### src/rtl/ram_arbiter_pkg.sv
// ---------------------------------------------------------------------------
// ram_arbiter_pkg: shared widths, FSM/owner encodings for ram_arbiter. Rev 1.0
// ---------------------------------------------------------------------------
`default_nettype none

package ram_arbiter_pkg;

  localparam int DEF_ADDR_WIDTH = 8;

  localparam int DEF_DATA_WIDTH = 8;

  localparam int DEF_MAX_BURST = 4;

  typedef enum logic [1:0] {
    ARB_ST_IDLE     = 2'd0,
    ARB_ST_ISSUE    = 2'd1,
    ARB_ST_COMPLETE = 2'd2
  } arb_state_e;

  typedef enum logic {
    ARB_OWN_P0 = 1'b0,
    ARB_OWN_P1 = 1'b1
  } arb_owner_e;

  function automatic arb_owner_e other_port(input arb_owner_e p);
    return (p == ARB_OWN_P0) ? ARB_OWN_P1 : ARB_OWN_P0;
  endfunction

endpackage

`default_nettype wire

### src/rtl/ram_arbiter_if.sv
// ---------------------------------------------------------------------------
// ram_arbiter_if: two master req/ack ports plus the RAM pins. Rev 1.0
// ---------------------------------------------------------------------------
`default_nettype none

interface ram_arbiter_if
  import ram_arbiter_pkg::*;
#(
  parameter int ADDR_WIDTH = DEF_ADDR_WIDTH,
  parameter int DATA_WIDTH = DEF_DATA_WIDTH
);

  logic                  req0;
  logic                  req1;
  logic                  we0;
  logic                  we1;
  logic                  lock0;
  logic                  lock1;
  logic [ADDR_WIDTH-1:0] addr0;
  logic [ADDR_WIDTH-1:0] addr1;
  logic [DATA_WIDTH-1:0] wdata0;
  logic [DATA_WIDTH-1:0] wdata1;
  logic                  ack0;
  logic                  ack1;
  logic [DATA_WIDTH-1:0] rdata0;
  logic [DATA_WIDTH-1:0] rdata1;
  logic [ADDR_WIDTH-1:0] ram_addr;
  logic                  ram_wr_en;
  logic [DATA_WIDTH-1:0] ram_data_wr;
  logic [DATA_WIDTH-1:0] ram_data_rd;

  // Arbiter side
  modport slave (
    input  req0, req1, we0, we1, lock0, lock1, addr0, addr1, wdata0, wdata1,
    output ack0, ack1, rdata0, rdata1,
    output ram_addr, ram_wr_en, ram_data_wr,
    input  ram_data_rd
  );

  // Masters plus RAM model side
  modport master (
    output req0, req1, we0, we1, lock0, lock1, addr0, addr1, wdata0, wdata1,
    input  ack0, ack1, rdata0, rdata1,
    input  ram_addr, ram_wr_en, ram_data_wr,
    output ram_data_rd
  );

endinterface

`default_nettype wire

### src/rtl/ram_arbiter_arb_pick2.sv
// ---------------------------------------------------------------------------
// arb_pick2: combinational 2-way picker (lock, round-robin or fixed). Rev 1.0
// Optional: RAM_ARB_FIXED_PRIO_EN gives port 0 every tie.
// ---------------------------------------------------------------------------
`default_nettype none

module arb_pick2
  import ram_arbiter_pkg::*;
(
  input  logic       req0,
  input  logic       req1,
  input  arb_owner_e last_grant,
  input  logic       locked,
  input  arb_owner_e owner,
  output logic       grant_valid,
  output arb_owner_e grant_idx
);

  logic owner_req;

  assign owner_req = (owner == ARB_OWN_P1) ? req1 : req0;

`ifdef RAM_ARB_FIXED_PRIO_EN
  logic unused_last_grant;
  assign unused_last_grant = (last_grant == ARB_OWN_P1);
`endif

  always_comb begin
    grant_valid = req0 | req1;
    grant_idx   = ARB_OWN_P0;
    if (locked && owner_req) begin
      grant_idx = owner;
    end else if (req0 && req1) begin
`ifdef RAM_ARB_FIXED_PRIO_EN
      grant_idx = ARB_OWN_P0;
`else
      grant_idx = other_port(last_grant);
`endif
    end else if (req1) begin
      grant_idx = ARB_OWN_P1;
    end
  end

endmodule

`default_nettype wire

### src/rtl/ram_arbiter.sv
// ---------------------------------------------------------------------------
// ram_arbiter: shares one single-port RAM between two req/ack masters. Rev 1.0
// Optional: RAM_ARB_FIXED_PRIO_EN selects fixed port-0 priority on ties.
// ---------------------------------------------------------------------------
`default_nettype none

module ram_arbiter
  import ram_arbiter_pkg::*;
#(
  parameter int ADDR_WIDTH = DEF_ADDR_WIDTH,
  parameter int DATA_WIDTH = DEF_DATA_WIDTH,
  parameter int MAX_BURST  = DEF_MAX_BURST
) (
  input logic          clk,
  input logic          arst,
  ram_arbiter_if.slave bus
);

  localparam int              CNT_W      = (MAX_BURST > 1) ? $clog2(MAX_BURST) : 1;
  localparam logic [CNT_W-1:0] BURST_LAST = CNT_W'(MAX_BURST - 1);

  arb_state_e            state;
  arb_state_e            next_state;
  arb_owner_e            owner;
  arb_owner_e            last_grant;
  arb_owner_e            grant_idx;
  logic                  grant_valid;
  logic                  locked;
  logic [CNT_W-1:0]      burst_cnt;
  logic                  we_lat;
  logic [ADDR_WIDTH-1:0] addr_q;
  logic [DATA_WIDTH-1:0] wdata_q;
  logic [DATA_WIDTH-1:0] rdata0_q;
  logic [DATA_WIDTH-1:0] rdata1_q;
  logic                  owner_req;
  logic                  owner_lock;
  logic                  ack0;
  logic                  ack1;
  logic                  wr_en;

  arb_pick2 u_pick (
    .req0        (bus.req0),
    .req1        (bus.req1),
    .last_grant  (last_grant),
    .locked      (locked),
    .owner       (owner),
    .grant_valid (grant_valid),
    .grant_idx   (grant_idx)
  );

  assign owner_req  = (owner == ARB_OWN_P1) ? bus.req1  : bus.req0;
  assign owner_lock = (owner == ARB_OWN_P1) ? bus.lock1 : bus.lock0;

  always_ff @(posedge clk) begin
    if (arst) begin
      state <= ARB_ST_IDLE;
    end else begin
      state <= next_state;
    end
  end

  always_comb begin
    next_state = state;
    ack0       = 1'b0;
    ack1       = 1'b0;
    wr_en      = 1'b0;
    unique case (state)
      ARB_ST_IDLE: begin
        if (grant_valid) begin
          next_state = ARB_ST_ISSUE;
        end
      end
      ARB_ST_ISSUE: begin
        wr_en      = we_lat;
        next_state = ARB_ST_COMPLETE;
      end
      ARB_ST_COMPLETE: begin
        ack0       = (owner == ARB_OWN_P0);
        ack1       = (owner == ARB_OWN_P1);
        next_state = ARB_ST_IDLE;
      end
      default: begin
        next_state = ARB_ST_IDLE;
      end
    endcase
  end

  // Owner is only meaningful while busy or locked; "none" is locked=0 in IDLE.
  always_ff @(posedge clk) begin
    if (arst) begin
      owner      <= ARB_OWN_P0;
      last_grant <= ARB_OWN_P1;
      locked     <= 1'b0;
      burst_cnt  <= '0;
      we_lat     <= 1'b0;
      addr_q     <= '0;
      wdata_q    <= '0;
      rdata0_q   <= '0;
      rdata1_q   <= '0;
    end else begin
      unique case (state)
        ARB_ST_IDLE: begin
          if (locked && !owner_req) begin
            locked    <= 1'b0;
            burst_cnt <= '0;
          end
          if (grant_valid) begin
            owner   <= grant_idx;
            we_lat  <= (grant_idx == ARB_OWN_P1) ? bus.we1    : bus.we0;
            addr_q  <= (grant_idx == ARB_OWN_P1) ? bus.addr1  : bus.addr0;
            wdata_q <= (grant_idx == ARB_OWN_P1) ? bus.wdata1 : bus.wdata0;
          end
        end
        ARB_ST_COMPLETE: begin
          last_grant <= owner;
          if (!we_lat) begin
            if (owner == ARB_OWN_P1) begin
              rdata1_q <= bus.ram_data_rd;
            end else begin
              rdata0_q <= bus.ram_data_rd;
            end
          end
          if (owner_lock && (burst_cnt < BURST_LAST)) begin
            locked    <= 1'b1;
            burst_cnt <= burst_cnt + CNT_W'(1);
          end else begin
            locked    <= 1'b0;
            burst_cnt <= '0;
          end
        end
        default: begin
        end
      endcase
    end
  end

  // Read data is forwarded in the ack cycle, then held by the per-port register.
  assign bus.rdata0      = (ack0 && !we_lat) ? bus.ram_data_rd : rdata0_q;
  assign bus.rdata1      = (ack1 && !we_lat) ? bus.ram_data_rd : rdata1_q;
  assign bus.ack0        = ack0;
  assign bus.ack1        = ack1;
  assign bus.ram_wr_en   = wr_en;
  assign bus.ram_addr    = addr_q;
  assign bus.ram_data_wr = wdata_q;

endmodule

`default_nettype wire
### src/flat_wrapper.sv
// flat-port wrapper written by rule: the top's interface ports become plain ports
module ram_arbiter_flat import ram_arbiter_pkg::*;
#(
  parameter int ADDR_WIDTH = DEF_ADDR_WIDTH,
  parameter int DATA_WIDTH = DEF_DATA_WIDTH,
  parameter int MAX_BURST  = DEF_MAX_BURST
)
  (clk, arst, bus_req0, bus_req1, bus_we0, bus_we1, bus_lock0, bus_lock1, bus_addr0, bus_addr1, bus_wdata0, bus_wdata1, bus_ack0, bus_ack1, bus_rdata0, bus_rdata1, bus_ram_addr, bus_ram_wr_en, bus_ram_data_wr, bus_ram_data_rd);
  ram_arbiter_if #(.ADDR_WIDTH(ADDR_WIDTH), .DATA_WIDTH(DATA_WIDTH)) bus_i ();
  input logic clk;
  input logic arst;
  input wire logic [$bits(bus_i.req0)-1:0] bus_req0;
  input wire logic [$bits(bus_i.req1)-1:0] bus_req1;
  input wire logic [$bits(bus_i.we0)-1:0] bus_we0;
  input wire logic [$bits(bus_i.we1)-1:0] bus_we1;
  input wire logic [$bits(bus_i.lock0)-1:0] bus_lock0;
  input wire logic [$bits(bus_i.lock1)-1:0] bus_lock1;
  input wire logic [$bits(bus_i.addr0)-1:0] bus_addr0;
  input wire logic [$bits(bus_i.addr1)-1:0] bus_addr1;
  input wire logic [$bits(bus_i.wdata0)-1:0] bus_wdata0;
  input wire logic [$bits(bus_i.wdata1)-1:0] bus_wdata1;
  output wire logic [$bits(bus_i.ack0)-1:0] bus_ack0;
  output wire logic [$bits(bus_i.ack1)-1:0] bus_ack1;
  output wire logic [$bits(bus_i.rdata0)-1:0] bus_rdata0;
  output wire logic [$bits(bus_i.rdata1)-1:0] bus_rdata1;
  output wire logic [$bits(bus_i.ram_addr)-1:0] bus_ram_addr;
  output wire logic [$bits(bus_i.ram_wr_en)-1:0] bus_ram_wr_en;
  output wire logic [$bits(bus_i.ram_data_wr)-1:0] bus_ram_data_wr;
  input wire logic [$bits(bus_i.ram_data_rd)-1:0] bus_ram_data_rd;
  assign bus_i.req0 = bus_req0;
  assign bus_i.req1 = bus_req1;
  assign bus_i.we0 = bus_we0;
  assign bus_i.we1 = bus_we1;
  assign bus_i.lock0 = bus_lock0;
  assign bus_i.lock1 = bus_lock1;
  assign bus_i.addr0 = bus_addr0;
  assign bus_i.addr1 = bus_addr1;
  assign bus_i.wdata0 = bus_wdata0;
  assign bus_i.wdata1 = bus_wdata1;
  assign bus_ack0 = bus_i.ack0;
  assign bus_ack1 = bus_i.ack1;
  assign bus_rdata0 = bus_i.rdata0;
  assign bus_rdata1 = bus_i.rdata1;
  assign bus_ram_addr = bus_i.ram_addr;
  assign bus_ram_wr_en = bus_i.ram_wr_en;
  assign bus_ram_data_wr = bus_i.ram_data_wr;
  assign bus_i.ram_data_rd = bus_ram_data_rd;
  ram_arbiter #(.ADDR_WIDTH(ADDR_WIDTH), .DATA_WIDTH(DATA_WIDTH), .MAX_BURST(MAX_BURST)) u_core (.clk(clk), .arst(arst), .bus(bus_i));
endmodule
### config.mk
export PLATFORM = asap7
export DESIGN_NAME = ram_arbiter_flat
export DESIGN_NICKNAME = d
export VERILOG_FILES = /design/src/rtl/ram_arbiter_pkg.sv /design/src/rtl/ram_arbiter_if.sv /design/src/rtl/ram_arbiter_arb_pick2.sv /design/src/rtl/ram_arbiter.sv /design/src/flat_wrapper.sv
export SDC_FILE = /design/constraint.sdc
export NUM_CORES = 1
export LEC_CHECK = 0
export BUFFER_PORTS_ARGS = -buffer_cell BUFx2_ASAP7_75t_R
export CAP_MARGIN = 20
export CORE_MARGIN = 1.5
export CORE_UTILIZATION = 35
export CORNER = TC
export DETAILED_ROUTE_END_ITERATION = 10
export SYNTH_ARGS = -nofsm -noshare
export SYNTH_HDL_FRONTEND = slang
export SYNTH_HIERARCHICAL = 1
export SYNTH_MINIMUM_KEEP_SIZE = 0
export SYNTH_SLANG_ARGS = --single-unit
### constraint.sdc
# times in ps, capacitances in fF
create_clock -name clk -period 540 [get_ports clk]
set_clock_uncertainty 15 [all_clocks]
set_input_delay 27 -clock clk [delete_from_list [all_inputs] [get_ports clk]]
set_output_delay 27 -clock clk [all_outputs]
set_load 2 [all_outputs]
# --- Word level (Yosys, flattened, before mapping) ---
# Cells that the tools add are included.
totals:
  reg_bits: 40
  latch_bits: 0
  mem_bits_rw: 0
  mem_bits_ro: 0
  in_bits: 48
  output_inout_bits: 35
  word_cells: 55
  memories: 0
op_classes:
  n_addsub: 1
  n_mul: 0
  div_mod_pow: 0
  magnitude_cmp: 1
  eq_ne: 4
  shifts: 0
  muxes: 22
  bitwise_logic: 3
  n_reduce_logical: 14
ops:
  columns: ["op", "count"]
  rows:
  - ["$mux 8", 4]
  - ["$mux 1", 12]
  - ["$pmux 2 s2", 2]
  - ["$logic_and 1x1->1", 6]
  - ["$mux 2", 3]
  - ["$reduce_and 3->1", 2]
  - ["$ne 2x1->1 const B", 2]
  - ["$reduce_and 2->1", 2]
  - ["$add 2x1->2 const B", 1]
  - ["$eq 2x1->1 const B", 1]
  - ["$eq 2x2->1 const B", 1]
  - ["$logic_not 1->1", 2]
  - ["$logic_not 2->1", 1]
  - ["$lt 2x2->1 const B", 1]
  - ["$not 1->1", 2]
  - ["$pmux 1 s2", 1]
  - ["$reduce_bool 2->1", 1]
  - ["$or 1x1->1", 1]

# --- Logic depth before layout (Yosys ltp) ---
# Gate-level depths: netlist of run 1.
logic_depth:
  word_depth: 5
  depth_mapped: 8
  mapped_depth_nobuf: 6

# --- Modules after synthesis ---
# The synthesis of run 1 kept the hierarchy.
by_module_without_submodules:
  columns: ["mod", "instances", "cells_each", "area_per_inst_um2", "seq_area_each_um2"]
  rows:
  - ["ram_arbiter", 1, 231, 30.603, 11.664]
  - ["arb_pick2", 1, 5, 0.583, 0.000]

# --- Least setup slack after synthesis of run 1 ---
# Ideal clock, no wire load.
synth_timing:
  path_type: "flip-flop to flip-flop"
  from: "register u_core.owner"
  to: "register u_core.addr_q[0] (netlist: u_core/bus.ram_addr[0])"
  setup_time_ps: 20.5
  arrival_time_ps: 257.5
  t_required_ps: 504.5
  slack_ps: 247.0
  path_stages_with_launch: 9
  n_path_buf: 2
  synth_period_minus_slack_ps: 293.0
  cell_sequence: "DFFHQNx1 INVx2 AND2x4 OA31x2 BUFx3 BUFx2 NAND2x1 OA211x2 AOI211x1"
synth_between:
  elab_chain_cells: 4
synth_lines:
  columns: ["element", "line_no", "text"]
  rows:
  - ["start: declaration", "ram_arbiter.sv:24", "arb_owner_e owner;"]
  - ["start signal: assignment", "ram_arbiter.sv:108", "owner <= grant_idx;"]
  - ["$mux 1", "ram_arbiter_arb_pick2.sv:21", "assign owner_req = (owner == ARB_OWN_P1) ? req1 : req0;"]
  - ["$logic_and 1x1->1", "ram_arbiter_arb_pick2.sv:31", "if (locked && owner_req) begin"]
  - ["$mux 1 (*)", "ram_arbiter_arb_pick2.sv:31", null]
  - ["via u_core.grant_idx", "ram_arbiter.sv:26", "arb_owner_e grant_idx;"]
  - ["$mux 8 (*)", "ram_arbiter.sv:110", "addr_q <= (grant_idx == ARB_OWN_P1) ? bus.addr1 : bus.addr0;"]
  - ["end signal: assignment", "ram_arbiter.sv:110", null]
  - ["end: declaration", "ram_arbiter.sv:31", "logic [ADDR_WIDTH-1:0] addr_q;"]
# The timed path passes the listed nets; every way through them passes the cells marked *.
# A chain may end at the register's enable or synchronous reset.

# --- Worst setup path after layout of run 1 ---
layout_timing:
  from: "register u_core.state[0]"
  to: "output port bus_rdata0[1]"
layout_between:
  elab_chain_cells: 4
layout_lines:
  columns: ["element", "line_no", "text"]
  rows:
  - ["start: declaration", "ram_arbiter.sv:22", "arb_state_e state;"]
  - ["start signal: assignment", "ram_arbiter.sv:58", "state <= next_state;"]
  - ["$eq 2x2->1", "ram_arbiter.sv:67", "unique case (state)"]
  - ["$mux 1", "ram_arbiter.sv:67", null]
  - ["$logic_and 1x1->1", "ram_arbiter.sv:138", "assign bus.rdata0 = (ack0 && !we_lat) ? bus.ram_data_rd : rdata0_q;"]
  - ["$mux 8", "ram_arbiter.sv:138", null]
  - ["end: declaration", "flat_wrapper.sv:24", "output wire logic [$bits(bus_i.rdata0)-1:0] bus_rdata0;"]
# Every way passes these cells.

==> metrics.md, run 1 <==
| Metric | Value |
|---|---|
| Register area | between 10 and 15 um2 |
| Post-synth cell types | 29 |
| Final estimated routing congestion in global placement | around 0.52 |
| Worst setup path category | reg2out |
| Instance area at placement | between 30 and 40 um2 |
| Grt total ovfl | 0 |
| Tmin final | approximately 420 ps |
| Total standard cell area after synthesis | approximately 31 um2 |
| Cell type contributing the most total cell area after synthesis | DFFHQNx1 |
| Achievable frequency | 2380 MHz |
| Non-Filler Instances | roughly 420 |
| Sequential share of the synthesized area | 37.4% |
| Most common cell after layout, fill and taps aside | BUFx2 |
| Final slew viol count | 0 |
| Vert. Die Dim | approximately 12 um |
| Ratio of total power to cell area | 4990 mW/mm2 |
| Critical path peak fanout | 24 |
| Prevailing post-synth register cell | DFFHQNx1 |
| Vias in the first global route | ~2,400 |
| Power, Total | slightly above 0.0002 W |
| Fraction of registers with async set/reset | 0% |
| Data arrival time at the worst-slack endpoint | around 380 ps |
| Clk pin slew, worst setup/hold paths | between 30 and 40 ps |
| Number of clock sinks | 40 |
| Layout overhead on the synthesized area | 30.6% |
| Net count, final | just under 400 |
| Count of boundary I/O pins | just over 80 |
| CP endpoint kind | primary output |
| Post-detailed-route wirelength per cell | around 1.6 um |
| Syn nets | about 280 |
| Antenna diode count | 0 |
| Number of clock buffers inserted by TritonCTS | 5 |
| Routed length on M3 | 282 um |
| Fill count | approximately 450 |
| Core Footprint | ~86 um2 |
| Vias after detailed routing | 2,387 |
| Number of placed instances with taps included | approximately 370 |
| Worst-case headroom to the max-slew limit | between 30% and 40% |
| Leak Pwr | around 35 nW |
| Fraction of the cycle the final worst path needs | just under 80% |
| Combined global-route utilization of all metal layers | 5.30% |
| Setup Buffers After CTS | 0 |
| Site row count | 34 |
| CTS HTree Levels | 2 |
| Largest buffer count on any clock path | 2 |
| Violation count after the first detailed-routing iteration | 32 |
| CTS tree | done |
| Fraction of layout instances using a drive strength above 1 | 58.5% |
| Total wirelength of the detailed-routed design | between 600 and 700 um |
| Top-area cell type share of the netlist area | between 30% and 40% |
| Type of the worst min-delay path | in2reg |
| Post-DP HPWL | between 400 and 500 um |
| Register-to-register path setup slack | 202 ps |
| Count of final hold-check violations | 0 |
| Latest clock arrival within the worst-skew pair | between 50 and 60 ps |
| Number of standard cells after synthesis | 236 |
| Gates resized, CTS repair | 0 |
| Largest net degree at the start of global routing | 36 |
| Run status | finished, final reports clean |
| Sum of negative setup slack | 0 ps |
| Number of nets with antenna violations after routing | 0 |
| Die Wd | 12.4 um |
| Initial cell density of the core | 36.2% |
| Post-route cell area | a little over 40 um2 |
| Top cells by area, synth | DFFHQNx1 37%, OA211x2 13%, AOI211x1 9.5% |
| Slew at the pin closest to its max-slew limit | between 200 and 250 ps |
| IO buf count | between 80 and 90 |
| Maximum VDD drop | ~1.1 mV |
| Worst Path Required | approximately 500 ps |
| Flop and latch count out of synthesis | 40 |
| CTS Root Cell | BUFx2 |
| Number of warnings printed during yosys synthesis | 34 |
| Via density per instance | between 5 and 6 |
| M4 wire len | just under 70 um |
| Synthesized area divided by synthesized cell count | roughly 0.13 um2 |
| Area of the multi-input gates | roughly 15 um2 |
| Final setup violating endpoints | 0 |
| Sort of element at the start of the critical path | register |
| First-pass GRT wire length | 1060 um |
| DRT Pass-1 Iters | 3 |
| Post-detailed-route DRC marker count | 0 |
| Detailed-routing wirelength on M2 | ~250 um |
| Setup repair after global routing missed its margin | false |
| Leading cell types in the layout, fill and taps excluded | 129 x BUFx2, 42 x INVx1, 40 x DFFHQNx1, 35 x OA211x2, 27 x NAND2x1 |
| DIE AREA | 155 um2 |
| Number of violations of the max-capacitance limit | 0 |
## registers in the layout (all words and copies together), names as in the netlist
register                flops
u_core/burst_cnt            2
u_core/bus.ram_addr         8
u_core/bus.ram_data_wr      8
u_core/last_grant           1
u_core/locked               1
u_core/owner                1
u_core/rdata0_q             8
u_core/rdata1_q             8
u_core/state                2
u_core/we_lat               1
## repair_timing
action / 4_1_cts / 5_1_grt
hold endpoints to repair: 33 / 0
hold buffers: 42 / 0
setup endpoints to repair: 0 / 0
## where the power goes
group	internal (W)	leakage (nW)	switching, W
clock network	0.0000162	0.614	0.0000277
registers	0.0000963	8.93	0.00000499
logic	0.0000305	25.6	0.0000275
total	0.000143	35.1	0.0000602
## layout make-up
cell class	instances	area share, %
multi-input cells	133	37.8
flip-flops and latches	40	28.6
repair buffers	124	22.2
inverters	45	5.05
well taps	68	4.87
clock buffers	7	1.47
## logic make-up after synthesis
family / Yosys count / share of synthesized area, %
DFF: 40 / 37.4
and+or+nand+nor: 56 / 17.9
AOI/OAI and AO/OA: 77 / 31.5
buffers and inverters: 63 / 13.2
## cell usage after synthesis, drive strengths merged (2+ instances only)
| cell type | n |
|---|---|
| AO21 | 4 |
| AND4 | 2 |
| OR2 | 4 |
| BUF | 18 |
| OA21 | 17 |
| NOR2 | 2 |
| OA211 | 35 |
| INV | 45 |
| AND2 | 4 |
| OR4 | 2 |
| AND3 | 4 |
| OR3 | 2 |
| AOI211 | 17 |
| NAND2 | 35 |
| DFFHQN | 40 |
## worst max-delay path, cell delays in order (launching register included)
cell and delay [ps]:
DFFHQNx1 92, INVx5 17, OR4x1 116, NAND2x1 43, OA21x2 28, BUFx2 22
## metrics by stage
step,util (%),worst slack [ps],hold slack (ps)
global route,47.2,103,1.81
CTS,47.2,118,4.50
global placement,43.0,192,43.1
finish,47.2,119,4.84
detailed placement,43.0,185,43.0
floorplan,-,247,25.2
## routing by layer
metal  global-route usage, %  share of wire (%)
M7                         0                  0
M5                      2.61                8.9
M2                      10.6                 37
M6                         0                  0
M3                      9.78                 43
M4                      3.25                 10
## final timing paths
check,from,endpoint,cells past startpoint
worst max register to register,u_core/state[0],u_core/rdata0_q[2],4
worst min register to register,u_core/bus.ram_data_wr[0],u_core/bus.ram_data_wr[0],1
worst max-delay path,u_core/state[0],bus_rdata0[1],5
worst min-delay path,arst,u_core/locked,2
No activity file was read; power rests on OpenSTA's default activity.
==> run 2: changes to the inputs <==
--- a/config.mk
+++ b/config.mk
@@ -5,6 +5,7 @@
 export SDC_FILE = /design/constraint.sdc
 export NUM_CORES = 1
 export LEC_CHECK = 0
+export ABC_AREA = 1
 export BUFFER_PORTS_ARGS = -buffer_cell BUFx2_ASAP7_75t_R
 export CAP_MARGIN = 20
 export CORE_MARGIN = 1.5
==> constraint.sdc (replaced) <==
# times in ps, capacitances in fF
create_clock -name clk -period 392 [get_ports clk]
set_clock_uncertainty 15 [all_clocks]
set_input_delay 19.6 -clock clk [delete_from_list [all_inputs] [get_ports clk]]
set_output_delay 19.6 -clock clk [all_outputs]
set_load 2 [all_outputs]
==> run 2 against run 1 <==
Effect of this change: global-route usage is 0.46 points higher; power is 43% higher; cell count is 22% higher; critical path depth is 1 higher; clock power is 38% higher; via count is 15% higher; synthesized cell count is 16% higher; first-iteration DRC count is 28% higher; highest routed layer unchanged.
==> metrics.md, run 2 <==
| Metric | Value |
|---|---|
| Leading cell types in the layout, fill and taps excluded | 176 x BUFx2, 56 x NAND2x1, 42 x INVx1, 40 x DFFHQNx1, 39 x AOI21x1 |
| Post-synth cell types | 22 (-24%) |
| Net count, final | 485 (+22%) |
| Antenna diode count | 0 (unchanged) |
| Site row count | 35 (+2.9%) |
| Post-detailed-route wirelength per cell | 1.47 um (-6.6%) |
| Final setup violating endpoints | 0 (unchanged) |
| Via density per instance | 5.40 (-5.7%) |
| Cell type contributing the most total cell area after synthesis | DFFHQNx1 |
| Flop and latch count out of synthesis | 40 (unchanged) |
| Sort of element at the start of the critical path | register |
| Clk pin slew, worst setup/hold paths | 38 ps (about the same) |
| Run status | finished, final reports clean |
| Ratio of total power to cell area | 6340 mW/mm2 (+27%) |
| Fraction of the cycle the final worst path needs | slightly below 90% |
| Combined global-route utilization of all metal layers | 5.76% (+0.46 points) |
| Largest net degree at the start of global routing | 36 (unchanged) |
| Top cells by area, synth | DFFHQNx1 36%, NAND2x1 15%, AOI21x1 14% |
| Grt total ovfl | 0 (unchanged) |
| Violation count after the first detailed-routing iteration | 41 (+28%) |
| IO buf count | 82 (unchanged) |
| Vias in the first global route | 2,783 (+16%) |
| CP endpoint kind | primary output |
| Syn nets | 322 (+13%) |
| Setup Buffers After CTS | 0 (unchanged) |
| Post-route cell area | 45.9 um2 (+13%) |
| Largest buffer count on any clock path | 2 (unchanged) |
| DIE AREA | 158 um2 (+2.2%) |
| Leak Pwr | 39.5 nW (+13%) |
| Prevailing post-synth register cell | DFFHQNx1 |
| CTS HTree Levels | 2 (unchanged) |
| Detailed-routing wirelength on M2 | 286 um (+17%) |
| Core Footprint | 90.3 um2 (+4.7%) |
| Count of final hold-check violations | 0 (unchanged) |
| Vert. Die Dim | 12.6 um (+1.1%) |
| DRT Pass-1 Iters | 3 (unchanged) |
| Switching power share of the total | 30.8% (+1.2 points) |
| Number of standard cells after synthesis | 274 (+16%) |
| Top-area cell type share of the netlist area | 36.4% (-1.0 points) |
| Tmin final | 344 ps |
| Fraction of registers with async set/reset | 0% (unchanged) |
| Most used standard cell by instance count after synthesis | NAND2x1 |
| Total wirelength of the detailed-routed design | 745 um (+14%) |
| M4 wire len | 86 um (+26%) |
| Setup repair after global routing missed its margin | false |
| Layout overhead on the synthesized area | 43.2% |
| Worst-case headroom to the max-slew limit | 67.2% (+36 points) |
| Maximum VDD drop | 1.79 mV (+63%) |
| Switching pwr | 0.0000898 W (+49%) |
| CTS Root Cell | BUFx2 |
| Latest clock arrival within the worst-skew pair | 53 ps (about the same) |
| Data arrival time at the worst-slack endpoint | 309 ps (-69 ps) |
| Number of clock sinks | 40 (unchanged) |
| Slew at the pin closest to its max-slew limit | 105 ps (-116 ps) |
| Achievable frequency | 2910 MHz |
| Synthesized area divided by synthesized cell count | 0.117 um2 (-11%) |
| Vias after detailed routing | 2,742 (+15%) |
| Final estimated routing congestion in global placement | 0.515 (-0.83%) |
| Count of boundary I/O pins | 83 (unchanged) |
| Most common cell after layout, fill and taps aside | BUFx2 |
| Sequential share of the synthesized area | 36.4% (-1.0 points) |
| Number of nets with antenna violations after routing | 0 (unchanged) |
| Worst setup path category | reg2out |
| Int Power | 0.000201 W (+41%) |
| Number of violations of the max-capacitance limit | 0 (unchanged) |
| Final slew viol count | 0 (unchanged) |
| Combinational cell fraction of total power | 32.1% (+3.6 points) |
| Total standard cell area after synthesis | 32.1 um2 (+2.9%) |
| Proportion of power drawn by the clock network | 20.8% (-0.8 points) |
| Register-to-register path setup slack | 72 ps (-130 ps) |
| Type of the worst min-delay path | in2reg |
| Critical path peak fanout | 8 (-67%) |
| Post-DP HPWL | 512 um (+6.8%) |
| Sum of negative setup slack | 0 ps (unchanged) |
| Instance area at placement | 39.0 um2 (+5.1%) |
| Die Wd | 12.6 um (+1.1%) |
| Post-detailed-route DRC marker count | 0 (unchanged) |
| Number of clock buffers inserted by TritonCTS | 5 (unchanged) |
| Commonest cells in the netlist | 56 x NAND2x1, 42 x INVx1, 40 x DFFHQNx1 |
| Proportion of power drawn by flip-flops and latches | 47.1% (-2.7 points) |
| Routed length on M3 | 341 um (+21%) |
| Number of warnings printed during yosys synthesis | 34 (unchanged) |
| Fraction of layout instances using a drive strength above 1 | 48.6% (-9.8 points) |
| Initial cell density of the core | 35.5% (-0.64 points) |
| CTS tree | done |
| First-pass GRT wire length | 1230 um (+17%) |
| Worst Path Required | 357 ps (-141 ps) |
-- run 2: cell types whose count changed after synthesis, sizes merged, moves of 2 or more --
cell,change
OR2,-3
OA21,+2
NOR2,+8
NAND2,+22
AO21,+29
AND4,-2
AOI211,-17
INV,+2
BUF,-2
AOI21,+39
OR4,-2
OA211,-35
-- run 2: worst paths after layout --
| kind | from | end | cells after the start |
|---|---|---|---|
| worst max register to register | u_core/owner | u_core/bus.ram_data_wr[7] | 9 |
| worst min register to register | u_core/rdata0_q[7] | u_core/rdata0_q[7] | 2 |
| worst max-delay path | u_core/state[0] | bus_rdata1[1] | 6 |
| worst min-delay path | arst | u_core/locked | 3 |
-- run 2: area by class of cell --
cell class	instances	area (um2)
clock buffers	8	0.627
fillers	504	44.4
multi-input cells	171	16.9
repair buffers	172	12.6
inverters	47	2.16
well taps	70	2.04
flip-flops and latches	40	11.7
-- run 2: worst max-delay path, stage by stage (launching register included) --
cell and delay, ps:
DFFHQNx1 75, INVx2 23, NOR2x2 22, AND3x1 65
NAND2x1 26, NAND2x1 18, BUFx2 24
-- run 2: power by group through the flow --
stage / Combinational, W / Sequential [W] / Clock, W
after CTS: 0.0000936 / 0.000137 / 0.0000622
after floorplan: 0.0000556 / 0.000141 / 0
after global routing: 0.0000986 / 0.000138 / 0.0000660
after detailed placement: 0.0000739 / 0.000143 / 0
after global placement: 0.0000739 / 0.000142 / 0
final: 0.0000934 / 0.000137 / 0.0000607
-- run 2: metal layers --
| metal | vias to the layer above | global-route usage (%) | part of all wire, % |
|---|---|---|---|
| M7 | - | 0 | 0 |
| M6 | 0 | 0 | 0 |
| M5 | 0 | 1.64 | 3.9 |
| M4 | 38 | 3.83 | 12 |
| M3 | 130 | 11.1 | 46 |
| M2 | 1390 | 11.6 | 38 |
| M1 | 1184 | - | - |
-- run 2: timing repair --
action,in CTS,in global routing
hold buffers,87,0
gates resized for setup,0,0
endpoints found under the hold margin,35,0
-- run 2: stage by stage --
| stage | hold slack (ps) | util, % | power [W] | setup slack (ps) | instances |
|---|---|---|---|---|---|
| 2_1_floorplan | 16.9 | - | 0.000197 | 129 | 274 |
| 3_3_place_gp | 39.7 | 43.1 | 0.000216 | 113 | 413 |
| 3_5_place_dp | 39.4 | 43.1 | 0.000216 | 110 | 413 |
| 4_1_cts | 0.476 | 50.8 | 0.000293 | 47.8 | 508 |
| 5_1_grt | 0.148 | 50.8 | 0.000302 | 32.8 | 508 |
| 6_report | 1.44 | 50.8 | 0.000291 | 47.9 | 508 |
-- run 2: logic make-up after synthesis --
| family | after synthesis | share of synthesized area [%] |
|---|---|---|
| buf+inv | 63 | 11.1 |
| compound gates | 93 | 30.0 |
| simple gates | 78 | 22.6 |
| flops | 40 | 36.4 |
